### config.mk
export PLATFORM = asap7
export DESIGN_NAME = cg_iteration_sequencer
export DESIGN_NICKNAME = d
export VERILOG_FILES = /design/src/rtl/cg_iteration_sequencer.sv
export SDC_FILE = /design/constraint.sdc
export NUM_CORES = 1
export LEC_CHECK = 0
export BUFFER_PORTS_ARGS = -buffer_cell BUFx4_ASAP7_75t_R
export CORE_MARGIN = 1.5
export CORE_UTILIZATION = 59
export CORNER = BC
export CTS_BUF_LIST = BUFx8_ASAP7_75t_R
export CTS_CLUSTER_DIAMETER = 30
export CTS_CLUSTER_SIZE = 12
export DETAILED_ROUTE_END_ITERATION = 8
export HOLD_SLACK_MARGIN = 2.0
export PLACE_DENSITY = 0.91
export SLEW_MARGIN = 25
export SYNTH_ARGS = -nofsm -noshare
export SYNTH_HDL_FRONTEND = slang
export SYNTH_SLANG_ARGS = --single-unit
### constraint.sdc
# times in ps, capacitances in fF
create_clock -name clk -period 730 [get_ports clk]
set_input_delay 182.5 -clock clk [delete_from_list [all_inputs] [get_ports clk]]
set_output_delay 182.5 -clock clk [all_outputs]
set_load 5 [all_outputs]
### src/rtl/cg_iteration_sequencer.sv
// Control FSM that sequences conjugate-gradient iterations over the complex ALU
// datapath: releases each sub-unit in order, latches rsold/rsnew, tests convergence.
module cg_iteration_sequencer #(
  parameter int unsigned element_width   = 64,
  parameter logic [31:0] tolerance       = 32'h283424DC,
  parameter int unsigned max_iterations  = 1000,
  parameter int unsigned watchdog_cycles = 4096,
  parameter int unsigned cnt_width       = 16
) (
  input  logic                     clk,
  input  logic                     reset,
  input  logic                     go,
  input  logic                     abort,
  input  logic                     vXv1_finish,
  input  logic                     vXv2_finish,
  input  logic                     div1_finish,
  input  logic                     mul_add1_finish,
  input  logic                     mul_add2_finish,
  input  logic                     vXv3_finish,
  input  logic                     div2_finish,
  input  logic                     mul_add3_finish,
  input  logic [element_width-1:0] vXv1_result,
  input  logic [element_width-1:0] vXv3_result,
  output logic                     reset_vXv1,
  output logic                     reset_mXv1,
  output logic                     start_mul_add,
  output logic                     start_vXv3,
  output logic                     start_div2,
  output logic                     mul_add3_start,
  output logic [element_width-1:0] rold,
  output logic [element_width-1:0] rnew,
  output logic                     busy,
  output logic                     done,
  output logic                     converged,
  output logic                     timeout_err,
  output logic [cnt_width-1:0]     iteration_count
);

  localparam int unsigned              WD_W      = $clog2(watchdog_cycles + 1);
  localparam logic [WD_W-1:0]          WD_LAST   = WD_W'(watchdog_cycles - 1);
  localparam logic [element_width-1:0] TOL       = element_width'(tolerance);
  localparam logic [cnt_width-1:0]     CNT_LIMIT = cnt_width'(max_iterations);

  typedef enum logic [3:0] {
    S_IDLE, S_AP, S_ALPHA, S_UPDATE, S_RSNEW, S_BETA, S_PUPDATE, S_NEXT, S_DONE, S_ERR
  } state_t;

  state_t               state;
  logic                 f1, f2, f3, f4;
  logic [WD_W-1:0]      wd_cnt;
  logic                 ap_f1, ap_f2, ap_exit, upd_f3, upd_f4;
  logic                 wd_expired, rs_conv;
  logic                 stage_wait, stage_exit;
  logic [cnt_width-1:0] cnt_inc;

  // Sticky finish flags including a finish arriving this cycle
  assign ap_f1      = f1 | vXv1_finish;
  assign ap_f2      = f2 | vXv2_finish;
  assign upd_f3     = f3 | mul_add1_finish;
  assign upd_f4     = f4 | mul_add2_finish;
  assign ap_exit    = ap_f2 && (ap_f1 || (iteration_count != '0));
  assign wd_expired = (wd_cnt == WD_LAST);
  assign rs_conv    = (vXv3_result <= TOL);
  assign cnt_inc    = (iteration_count == '1) ? iteration_count
                                              : iteration_count + cnt_width'(1);

  // Which states are watchdog-guarded waits, and their exit condition
  always_comb begin
    stage_wait = 1'b1;
    stage_exit = 1'b0;
    case (state)
      S_AP:      stage_exit = ap_exit;
      S_ALPHA:   stage_exit = div1_finish;
      S_UPDATE:  stage_exit = upd_f3 && upd_f4;
      S_RSNEW:   stage_exit = vXv3_finish;
      S_BETA:    stage_exit = div2_finish;
      S_PUPDATE: stage_exit = mul_add3_finish;
      default:   stage_wait = 1'b0;
    endcase
  end

  always_ff @(posedge clk) begin
    if (!reset || abort) begin
      state          <= S_IDLE;
      reset_vXv1     <= 1'b1;
      reset_mXv1     <= 1'b1;
      start_mul_add  <= 1'b0;
      start_vXv3     <= 1'b0;
      start_div2     <= 1'b0;
      mul_add3_start <= 1'b0;
      rold           <= '0;
      rnew           <= '0;
      busy           <= 1'b0;
      done           <= 1'b0;
      converged      <= 1'b0;
      timeout_err    <= 1'b0;
      {f1, f2, f3, f4} <= 4'b0000;
      wd_cnt         <= '0;
      // abort keeps the iteration count visible
      if (!reset) iteration_count <= '0;
    end else begin
      start_div2     <= 1'b0;
      mul_add3_start <= 1'b0;
      if (stage_wait) wd_cnt <= stage_exit ? '0 : wd_cnt + WD_W'(1);

      case (state)
        S_IDLE, S_DONE, S_ERR: begin
          if (go) begin
            state           <= S_AP;
            iteration_count <= '0;
            {f1, f2, f3, f4} <= 4'b0000;
            wd_cnt          <= '0;
            reset_vXv1      <= 1'b0;
            reset_mXv1      <= 1'b0;
            busy            <= 1'b1;
            done            <= 1'b0;
            converged       <= 1'b0;
            timeout_err     <= 1'b0;
          end
        end
        S_AP: begin
          f1 <= ap_f1;
          f2 <= ap_f2;
          if (vXv1_finish && (iteration_count == '0)) rold <= vXv1_result;
          if (ap_exit) state <= S_ALPHA;
        end
        S_ALPHA: begin
          if (stage_exit) begin
            state         <= S_UPDATE;
            start_mul_add <= 1'b1;
          end
        end
        S_UPDATE: begin
          f3 <= upd_f3;
          f4 <= upd_f4;
          if (stage_exit) begin
            state         <= S_RSNEW;
            start_mul_add <= 1'b0;
            start_vXv3    <= 1'b1;
          end
        end
        S_RSNEW: begin
          if (stage_exit) begin
            rnew       <= vXv3_result;
            start_vXv3 <= 1'b0;
            if (rs_conv) begin
              state      <= S_DONE;
              busy       <= 1'b0;
              done       <= 1'b1;
              converged  <= 1'b1;
              reset_vXv1 <= 1'b1;
              reset_mXv1 <= 1'b1;
            end else begin
              state      <= S_BETA;
              start_div2 <= 1'b1;
            end
          end
        end
        S_BETA: begin
          if (stage_exit) begin
            state          <= S_PUPDATE;
            mul_add3_start <= 1'b1;
          end
        end
        S_PUPDATE: begin
          if (stage_exit) begin
            state      <= S_NEXT;
            reset_vXv1 <= 1'b1;
            reset_mXv1 <= 1'b1;
          end
        end
        S_NEXT: begin
          iteration_count  <= cnt_inc;
          rold             <= rnew;
          {f1, f2, f3, f4} <= 4'b0000;
          if (cnt_inc == CNT_LIMIT) begin
            state     <= S_DONE;
            busy      <= 1'b0;
            done      <= 1'b1;
            converged <= 1'b0;
          end else begin
            // later iterations reuse rold, so vXv1 stays held
            state      <= S_AP;
            reset_mXv1 <= 1'b0;
          end
        end
        default: state <= S_IDLE;
      endcase

      // Watchdog expiry overrides whatever the wait state decided
      if (stage_wait && !stage_exit && wd_expired) begin
        state            <= S_ERR;
        timeout_err      <= 1'b1;
        busy             <= 1'b0;
        reset_vXv1       <= 1'b1;
        reset_mXv1       <= 1'b1;
        start_mul_add    <= 1'b0;
        start_vXv3       <= 1'b0;
        start_div2       <= 1'b0;
        mul_add3_start   <= 1'b0;
        {f1, f2, f3, f4} <= 4'b0000;
        wd_cnt           <= '0;
      end
    end
  end

endmodule
==> results of run 1 <==
-- power by group through the flow --
stage               logic [mW]  registers, mW  clock network, mW
floorplan               0.0407          0.378                  0
global placement        0.0767          0.379                  0
detailed placement      0.0773          0.379                  0
CTS                     0.0776          0.367              0.270
global route            0.0803          0.366              0.281
finish                  0.0779          0.366              0.270
-- layout by cell type, fill, tap and decap left out, types with 4 or more instances in the layout --
cell	n
OR2x2	76
BUFx8	19
OA211x2	136
AO21x1	30
OR3x1	17
AND3x2	6
BUFx4	293
BUFx3	4
AND3x1	18
DFFHQNx1	175
NAND2x1	90
NOR2x1	16
OR5x1	10
OR4x1	20
NOR3x1	8
INVx1	176
INVx4	4
OA21x2	20
AND4x1	11
AND2x2	18
AO32x1	16
AOI211x1	66
OAI21x1	8
-- path summary, 6_finish.rpt --
kind,start,to,slack [ps]
worst min register to register,rnew[29]$_SDFFE_PP0P_,rold[29]$_SDFFE_PP0P_,36
worst max register to register,state[0]$_SDFFE_PP0P_,rold[45]$_SDFFE_PP0P_,372
worst max-delay path,vXv1_finish,rold[45]$_SDFFE_PP0P_,338
worst min-delay path,rnew[29]$_SDFFE_PP0P_,rold[29]$_SDFFE_PP0P_,36
-- state kept, by name, indices dropped and copies added, names as in the netlist, 4 cells and up --
signal	count
state	4
wd_cnt	13
rold	64
iteration_count	16
rnew	64
-- cell usage after synthesis, types with 11 or more instances --
cell and number:
AOI211x1 66, OA211x2 136, AND2x2 18, AO21x1 30, DFFHQNx1 175, AND4x1 11
NOR2x1 16, NAND2x1 91, AND3x1 19, OR3x1 17, BUFx2 65, OA21x2 20
OR2x2 76, OR4x1 20, AO32x1 16, INVx1 175
-- layer usage --
layer	part of all wire	global-route usage
M3	0.47	0.251
M5	0.075	0.0546
M2	0.32	0.276
M7	0	0
M4	0.14	0.0436
M6	0.00058	0
-- cell families (layout without fill, tap and decap cells) --
family / count (synthesis) / count (layout) / share of synthesized area
compound gates: 288 / 288 / 0.284
flops: 175 / 175 / 0.393
xor+xnor: 4 / 4 / 0.00494
simple gates: 302 / 302 / 0.219
buf+inv: 243 / 506 / 0.0998
-- through the flow --
step / instance area [um2] / hold slack [ps]
2_1_floorplan: 130 / 34.0
3_3_place_gp: 158 / 34.9
6_report: 164 / 35.5
5_1_grt: 164 / 37.3
3_5_place_dp: 158 / 35.6
4_1_cts: 163 / 35.8
-- cell type report --
cell class                 count  area (um2)  area share
sequential                   175        51.0       0.312
clock inverter                12        1.08     0.00660
inverter                     175        7.65      0.0468
clock buffer                  19        3.32      0.0203
tap                          108        3.15      0.0193
timing repair buffer         300        31.0       0.190
multi-input combinational    594        66.2       0.405
-- critical path, cell delays in order --
cell	delay [ps]
BUFx4	15
AND4x1	26
AND5x2	52
BUFx6f	49
NAND2x1	14
OA211x2	33
AOI211x1	11
==> summary.md, run 1 <==
| Metric | Value |
|---|---|
| Die H | 17.8 um |
| Total power | 0.714 mW |
| Routed len/inst | 2.51 um |
| Net count after synthesis | 1152 |
| Syn_area_per_cell | 0.128 um2 |
| Final setup vio count | 0 |
| Synth area leader | DFFHQNx1 |
| Clk_skew | 5.22 ps |
| GR Overflow Total | 0 |
| RSZ-0062 raised after global routing | false |
| Switch Pwr | 0.180 mW |
| Synth Instances | 1012 |
| CTS max path bufs | 2 |
| Pin count of the biggest net entering global routing | 108 |
| Routed wl M3 | 1620 um |
| Diode count | 0 |
| Initial DRC count | 266 |
| Register share of total power | 0.513 |
| Row cnt | 54 |
| Htree depth | 4 |
| Skew-Pair Late Insertion Delay | 50 ps |
| PD cells | 4370 mW/mm2 |
| Clock transition at path regs | 16 ps |
| Leak pwr | 113 nW |
| Die footprint | 318 um2 |
| Data arrival, critical path | 425 ps |
| Vias in the first global route | 9749 |
| Pre-CTS setup slack | 311 ps |
| Tmin final | 392 ps |
| Post-CTS Setup Repair Bufs | 0 |
| # DRC | 0 |
| Worst Max-Slew Pin Slew | 225 ps |
| Post-synth top area share | 0.393 |
| GRT Util Overall | 0.128 |
| Startpoint types | input port |
| Drt pass-1 iters | 4 |
| Synth unique cells | 40 |
| Final hold vios | 0 |
| Chip width | 17.8 um |
| Max Cap Viol | 0 |
| Post-Route WL | 3470 um |
| Antenna Violating Nets Remaining | 0 |
| Final Net Count | 1403 |
| Period utilisation layout | 0.537 |
| Flops & latches, synth | 175 |
| P&R area growth vs syn | 25.8% |
| Clock Sinks | 175 |
| Pint | 0.534 mW |
| CP Max Fanout | 107 |
| Worst Hold Class | register to register |
| Switching share of power | 0.252 |
| Worst setup margin | 338 ps |
| CTS buffer count | 17 |
| Synth top area cells | DFFHQNx1, OA211x2, AOI211x1 |
| Fmax | 2.55 GHz |
| Critical Path End Type | register |
| Final non-filler cell total | 1383 |
| Post-Syn Area | 130 um2 |
| Post-synth ARST share | 0 |
| Starting Density | 0.603 |
| Seq/Total Area, Yosys | 0.393 |
| Worst endpoint required time | 763 ps |
| I/O pin cnt | 294 |
| Layout cell share with drive strength beyond 1 | 0.474 |
| Status | completed |
| Logic gate share of total power | 0.109 |
| Hold buffers post-CTS | 0 |
| Hold path depth | 1 |
| Syn. warnings | 1 |
| First-pass GRT wire length | 5270 um |
| Post-CTS Resized | 0 |
| Depth of the most critical reg-to-reg path | 8 |
| CTS tree | done |
| Vias per cell | 7.71 |
| Fin util | 0.758 |
| Routability congestion estimate | 0.573 |
| Clk pwr share | 0.378 |
| Max-slew violation count | 0 |
| Placed Cells | 1350 |
| Crit path kind | input port to register |
| WL M4 | 482 um |
| Worst VDD drop | 0.00199 V |
| Port Buffer Count | 293 |
| Vias | 10700 |
| Clk root buf | BUFx8 |
| HPWL Detailed | 2580 um |
| Normalized max-slew margin | 0.297 |
| Wl on M2 | 1100 um |
| Filler cells | 1041 |
| Synth Flop Type | DFFHQNx1 |
| Core Box Area | 216 um2 |
| Setup TNS Final | 0 ps |
Note: power is estimated with default switching activity, not from simulation.
==> run 2, diff against run 1 <==
--- a/config.mk
+++ b/config.mk
@@ -7,14 +7,14 @@
 export LEC_CHECK = 0
 export BUFFER_PORTS_ARGS = -buffer_cell BUFx4_ASAP7_75t_R
 export CORE_MARGIN = 1.5
-export CORE_UTILIZATION = 59
+export CORE_UTILIZATION = 49
 export CORNER = BC
 export CTS_BUF_LIST = BUFx8_ASAP7_75t_R
 export CTS_CLUSTER_DIAMETER = 30
 export CTS_CLUSTER_SIZE = 12
 export DETAILED_ROUTE_END_ITERATION = 8
 export HOLD_SLACK_MARGIN = 2.0
-export PLACE_DENSITY = 0.91
+export PLACE_DENSITY = 0.81
 export SLEW_MARGIN = 25
 export SYNTH_ARGS = -nofsm -noshare
 export SYNTH_HDL_FRONTEND = slang
==> constraint.sdc (replaced) <==
# times in ps, capacitances in fF
create_clock -name clk -period 339 [get_ports clk]
set_input_delay 84.75 -clock clk [delete_from_list [all_inputs] [get_ports clk]]
set_output_delay 84.75 -clock clk [all_outputs]
set_load 5 [all_outputs]
==> summary.md, run 2 (synthesized netlist as in run 1, its figures left out) <==
| Metric | Value |
|---|---|
| Critical Path End Type | register (unchanged) |
| Wl on M2 | 1260 um (was 1100 um) |
| Diode count | 0 (unchanged) |
| Antenna Violating Nets Remaining | 0 (unchanged) |
| Worst setup margin | 45.2 ps (was 338 ps) |
| Core Box Area | 259 um2 (was 216 um2) |
| First-pass GRT wire length | 5150 um (was 5270 um) |
| RSZ-0062 raised after global routing | false (unchanged) |
| PD cells | 9250 mW/mm2 (was 4370 mW/mm2) |
| Initial DRC count | 304 (was 266) |
| Hold buffers post-CTS | 0 (unchanged) |
| Period utilisation layout | 0.867 |
| Fmax | 3.40 GHz |
| Commonest non-fill, non-tap cell in the layout | BUFx4 (unchanged) |
| Final non-filler cell total | 1406 (was 1383) |
| Starting Density | 0.502 (was 0.603) |
| Worst endpoint required time | 380 ps (was 763 ps) |
| Die footprint | 372 um2 (was 318 um2) |
| Htree depth | 4 (unchanged) |
| Layout cell share with drive strength beyond 1 | 0.479 (was 0.474) |
| CP max stage cell | DFFHQNx1 (was AND5x2) |
| Port Buffer Count | 293 (unchanged) |
| Skew-Pair Late Insertion Delay | 50 ps (about the same) |
| Pre-CTS setup slack | 26.9 ps (was 311 ps) |
| CTS max path bufs | 2 (unchanged) |
| Post-Route WL | 3470 um (about the same) |
| Clock Sinks | 175 (unchanged) |
| Final Net Count | 1416 (was 1403) |
| Max Cap Viol | 0 (unchanged) |
| P&R area growth vs syn | 27.5% (was 25.8%) |
| Clk_skew | 5.80 ps (was 5.22 ps) |
| Vias | 10600 (was 10700) |
| Post-CTS Resized | 0 (unchanged) |
| Worst Hold Class | register to register (unchanged) |
| CTS buffer count | 17 (unchanged) |
| GRT Util Overall | 0.108 (was 0.128) |
| WL M4 | 384 um (was 482 um) |
| Max-slew violation count | 0 (unchanged) |
| Vias in the first global route | 9535 (was 9749) |
| GR Overflow Total | 0 (unchanged) |
| Setup TNS Final | 0 ps (unchanged) |
| Worst path max stage delay | 66 ps (was 52 ps) |
| Die H | 19.3 um (was 17.8 um) |
| Vias per cell | 7.52 (was 7.71) |
| Post-CTS Setup Repair Bufs | 0 (unchanged) |
| Final hold vios | 0 (unchanged) |
| Drt pass-1 iters | 6 (was 4) |
| Clock transition at path regs | 17 ps (was 16 ps) |
| Routed len/inst | 2.47 um (was 2.51 um) |
| CP Cell Sequence | NOR3x2, OR4x2, OR3x2, OR4x1, OR5x2, NAND2x1, OA211x2 (was BUFx4, AND4x1, AND5x2, BUFx6f, NAND2x1, OA211x2, AOI211x1) |
| Routability congestion estimate | 0.596 (was 0.573) |
| Crit path kind | register to register (was input port to register) |
| Worst VDD drop | 0.00396 V (was 0.00199 V) |
| R2R Setup Slk | 45 ps (was 372 ps) |
| Final setup vio count | 0 (unchanged) |
| # DRC | 0 (unchanged) |
| Startpoint types | register (was input port) |
| Pin count of the biggest net entering global routing | 64 (was 108) |
| Row cnt | 59 (was 54) |
| HPWL Detailed | 2670 um (was 2580 um) |
| Tmin final | 294 ps |
| Clk root buf | BUFx8 (unchanged) |
| Placed Cells | 1375 (was 1350) |
| Largest registers | rnew (64), rold (64), iteration_count (16) (unchanged) |
| Status | completed (unchanged) |
| CTS tree | done (unchanged) |
| Chip width | 19.3 um (was 17.8 um) |
| Normalized max-slew margin | 0.653 (was 0.297) |
| I/O pin cnt | 294 (unchanged) |
| Worst Max-Slew Pin Slew | 111 ps (was 225 ps) |
| Leak pwr | 114 nW (was 113 nW) |
| Data arrival, critical path | 334 ps (was 425 ps) |
| CP Max Fanout | 10 (was 107) |
| Commonest non-fill, non-tap cells in the layout | BUFx4, INVx1, DFFHQNx1 (unchanged) |
| Routed wl M3 | 1570 um (was 1620 um) |
[run 2: changes by cell type in the layout (fill, tap and decap cells not counted), moves of 2 or more]
cell,change
BUFx3,+9
BUFx6f,+6
INVx4,-4
CKINVDCx5p33,+5
BUFx8,-2
BUFx16f,-2
[run 2: where the power goes]
part           internal, mW  switching [mW]  leakage [nW]
registers             0.784         0.00342          28.8
clock network         0.256           0.319          3.60
logic                0.0920          0.0787          81.3
[run 2: final cells by class]
cell class | instances | area (um2)
multi-input combinational | 594 | 66.2
tap | 118 | 3.44
fill | 1347 | 93.2
timing repair buffer | 313 | 32.1
clock inverter | 14 | 2.35
inverter | 175 | 7.65
sequential | 175 | 51.0
clock buffer | 17 | 2.97
[run 2: stage by stage]
step / utilization / hold WS [ps] / power [mW] / area [um2]
after floorplan: - / 34.0 / 0.901 / 130
after global placement: 0.620 / 35.1 / 0.984 / 160
after detailed placement: 0.620 / 35.9 / 0.985 / 160
after CTS: 0.640 / 36.2 / 1.54 / 166
after global routing: 0.640 / 33.9 / 1.56 / 166
final: 0.640 / 31.3 / 1.53 / 166
[run 2: worst paths after layout]
path	from	end	cells after the start
max reg2reg	state[2]$_SDFFE_PP0P_	state[0]$_SDFFE_PP0P_	7
min reg2reg	rnew[53]$_SDFFE_PP0P_	rold[53]$_SDFFE_PP0P_	1
max	state[2]$_SDFFE_PP0P_	state[0]$_SDFFE_PP0P_	7
min	rnew[53]$_SDFFE_PP0P_	rold[53]$_SDFFE_PP0P_	1
[run 2: worst max-delay path: cells and delay by family (launching register included)]
family / cells / cell delay [ps]
flops: 1 / 66
compound gates: 1 / 20
simple gates: 6 / 195
[run 2: per-layer routing]
| metal | part of all wire | global-route usage |
|---|---|---|
| M2 | 0.36 | 0.245 |
| M6 | 0 | 0 |
| M3 | 0.45 | 0.209 |
| M7 | 0 | 0 |
| M5 | 0.075 | 0.0476 |
| M4 | 0.11 | 0.0305 |
==> run 3, diff against run 2 <==
--- a/config.mk
+++ b/config.mk
@@ -7,14 +7,14 @@
 export LEC_CHECK = 0
 export BUFFER_PORTS_ARGS = -buffer_cell BUFx4_ASAP7_75t_R
 export CORE_MARGIN = 1.5
-export CORE_UTILIZATION = 49
+export CORE_UTILIZATION = 55
 export CORNER = BC
 export CTS_BUF_LIST = BUFx8_ASAP7_75t_R
 export CTS_CLUSTER_DIAMETER = 30
 export CTS_CLUSTER_SIZE = 12
 export DETAILED_ROUTE_END_ITERATION = 8
 export HOLD_SLACK_MARGIN = 2.0
-export PLACE_DENSITY = 0.81
+export PLACE_DENSITY = 0.86
 export SLEW_MARGIN = 25
 export SYNTH_ARGS = -nofsm -noshare
 export SYNTH_HDL_FRONTEND = slang
==> constraint.sdc (replaced) <==
# times in ps, capacitances in fF
create_clock -name clk -period 280 [get_ports clk]
set_input_delay 70 -clock clk [delete_from_list [all_inputs] [get_ports clk]]
set_output_delay 70 -clock clk [all_outputs]
set_load 5 [all_outputs]
==> summary.md, run 3 (synthesized netlist as in run 1, its figures left out) <==
| Metric | Value |
|---|---|
| GRT Util Overall | 0.118 (was 0.108) |
| Wl on M2 | 1180 um (was 1260 um) |
| Crit-path most repeated cell | BUFx3 |
| Worst Hold Class | register to register (unchanged) |
| WL M4 | 402 um (was 384 um) |
| CP max stage cell | OA211x2 (was DFFHQNx1) |
| Layout cell share with drive strength beyond 1 | 0.486 (was 0.479) |
| Worst VDD drop | 0.00524 V (was 0.00396 V) |
| Setup TNS Final | -76.7 ps (was 0 ps) |
| Routability congestion estimate | 0.586 (was 0.596) |
| Pin count of the biggest net entering global routing | 48 (was 64) |
| Vias in the first global route | 9645 (was 9535) |
| GR Overflow Total | 0 (unchanged) |
| Status | finished, violations left (was completed) |
| Antenna Violating Nets Remaining | 0 (unchanged) |
| CTS buffer count | 17 (unchanged) |
| Vias per cell | 7.55 (was 7.52) |
| Critical Path End Type | register (unchanged) |
| Worst path max stage delay | 58 ps (was 66 ps) |
| PD cells | 11100 mW/mm2 (was 9250 mW/mm2) |
| Final hold vios | 0 (unchanged) |
| Die H | 18.4 um (was 19.3 um) |
| HPWL Detailed | 2650 um (was 2670 um) |
| Filler cells | 1162 (was 1347) |
| Die footprint | 338 um2 (was 372 um2) |
| First-pass GRT wire length | 5210 um (was 5150 um) |
| Pre-CTS setup slack | -14.8 ps (was 26.9 ps) |
| Chip width | 18.4 um (was 19.3 um) |
| Routed wl M3 | 1600 um (was 1570 um) |
| Leak pwr | 117 nW (was 114 nW) |
| Startpoint types | register (unchanged) |
| CP Cell Sequence | BUFx3, INVx1, AND2x2, NAND2x1, BUFx3, OA211x2, AOI211x1 (was NOR3x2, OR4x2, OR3x2, OR4x1, OR5x2, NAND2x1, OA211x2) |
| P&R area growth vs syn | 28.8% (was 27.5%) |
| Post-CTS Setup Repair Bufs | 0 (unchanged) |
| Drt pass-1 iters | 4 (was 6) |
| Commonest non-fill, non-tap cell in the layout | BUFx4 (unchanged) |
| RSZ-0062 raised after global routing | false (unchanged) |
| Hold buffers post-CTS | 0 (unchanged) |
| I/O pin cnt | 294 (unchanged) |
| Skew-Pair Late Insertion Delay | 50 ps (about the same) |
| Post-Route WL | 3430 um (was 3470 um) |
| CP Max Fanout | 47 (was 10) |
| Core Box Area | 232 um2 (was 259 um2) |
| Clock Sinks | 175 (unchanged) |
| Diode count | 0 (unchanged) |
| Routed len/inst | 2.42 um (was 2.47 um) |
| Clk root buf | BUFx8 (unchanged) |
| Max-slew violation count | 0 (unchanged) |
| Normalized max-slew margin | 0.588 (was 0.653) |
| Final setup vio count | 21 (was 0) |
| Clk_skew | 4.90 ps (was 5.80 ps) |
| Commonest non-fill, non-tap cells in the layout | BUFx4, INVx1, DFFHQNx1 (unchanged) |
| Initial DRC count | 307 (was 304) |
| Largest registers | rnew (64), rold (64), iteration_count (16) (unchanged) |
| Clock transition at path regs | 14 ps (was 17 ps) |
| Tmin final | 286 ps (was 294 ps) |
| Port Buffer Count | 293 (unchanged) |
| Crit path kind | register to register (unchanged) |
| Post-CTS Resized | 0 (unchanged) |
| Violated checks | setup timing |
| # DRC | 0 (unchanged) |
| Htree depth | 4 (unchanged) |
| Worst setup margin | -5.55 ps (was 45.2 ps) |
| Period utilisation layout | 1.02 (was 0.867) |
| CTS max path bufs | 2 (unchanged) |
| Vias | 10700 (was 10600) |
| Final Net Count | 1434 (was 1416) |
| Total power | 1.87 mW (was 1.53 mW) |
| Row cnt | 56 (was 59) |
| Data arrival, critical path | 321 ps (was 334 ps) |
| CTS tree | done (unchanged) |
| Fmax | 3.50 GHz (was 3.40 GHz) |
| Starting Density | 0.561 (was 0.502) |
| Max Cap Viol | 0 (unchanged) |
| Worst endpoint required time | 316 ps (was 380 ps) |
| Worst Max-Slew Pin Slew | 132 ps (was 111 ps) |
## run 3: changes by cell type in the layout (fill, tap and decap cells not counted), sizes merged
| cell | delta |
|---|---|
| BUF | +18 |
| CKINVDC | -2 |
| INV | +3 |
## run 3: layout make-up
| cell class | instances | area, um2 | area share |
|---|---|---|---|
| well taps | 112 | 3.27 | 0.0195 |
| inverters | 175 | 7.65 | 0.0457 |
| flip-flops and latches | 175 | 51.0 | 0.305 |
| clock inverters | 15 | 2.03 | 0.0121 |
| clock buffers | 17 | 2.97 | 0.0178 |
| repair buffers | 331 | 34.3 | 0.205 |
| multi-input cells | 594 | 66.2 | 0.395 |
## run 3: path summary, 6_finish.rpt
check | startpoint | endpoint | slack (ps) | cells after the start
worst min register to register | reset_vXv1$_SDFFE_PP1P_ | reset_vXv1$_SDFFE_PP1P_ | 35 | 1
worst min-delay path | reset_vXv1$_SDFFE_PP1P_ | reset_vXv1$_SDFFE_PP1P_ | 35 | 1
worst max register to register | state[2]$_SDFFE_PP0P_ | rold[43]$_SDFFE_PP0P_ | -6 | 7
worst max-delay path | state[2]$_SDFFE_PP0P_ | rold[43]$_SDFFE_PP0P_ | -6 | 7
## run 3: per-stage QoR
step	hold slack [ps]	std cells	util	instance area [um2]
6_report	35.4	1419	0.722	167
5_1_grt	34.2	1419	0.722	167
4_1_cts	35.0	1419	0.722	167
3_5_place_dp	35.1	1387	0.701	162
3_3_place_gp	35.2	1387	0.701	162
2_1_floorplan	34.0	1012	-	130
## run 3: per-layer routing
layer	GRT usage	vias to the layer above	part of all wire
M4	0.0364	225	0.12
M7	0	-	0
M6	0	0	0
M3	0.229	846	0.46
M2	0.260	5581	0.34
M5	0.0543	0	0.074
M1	-	4060	-
## run 3: report_power, final
group	switching, mW	internal (mW)
Sequential	0.00382	0.949
Combinational	0.0967	0.116
Clock	0.390	0.311
Total	0.490	1.38
## run 3: critical path: cells and delay by family (launching register included)
kind / cells / cell delay (ps)
flops: 1 / 50
buf+inv: 3 / 74
compound gates: 2 / 69
simple gates: 2 / 44
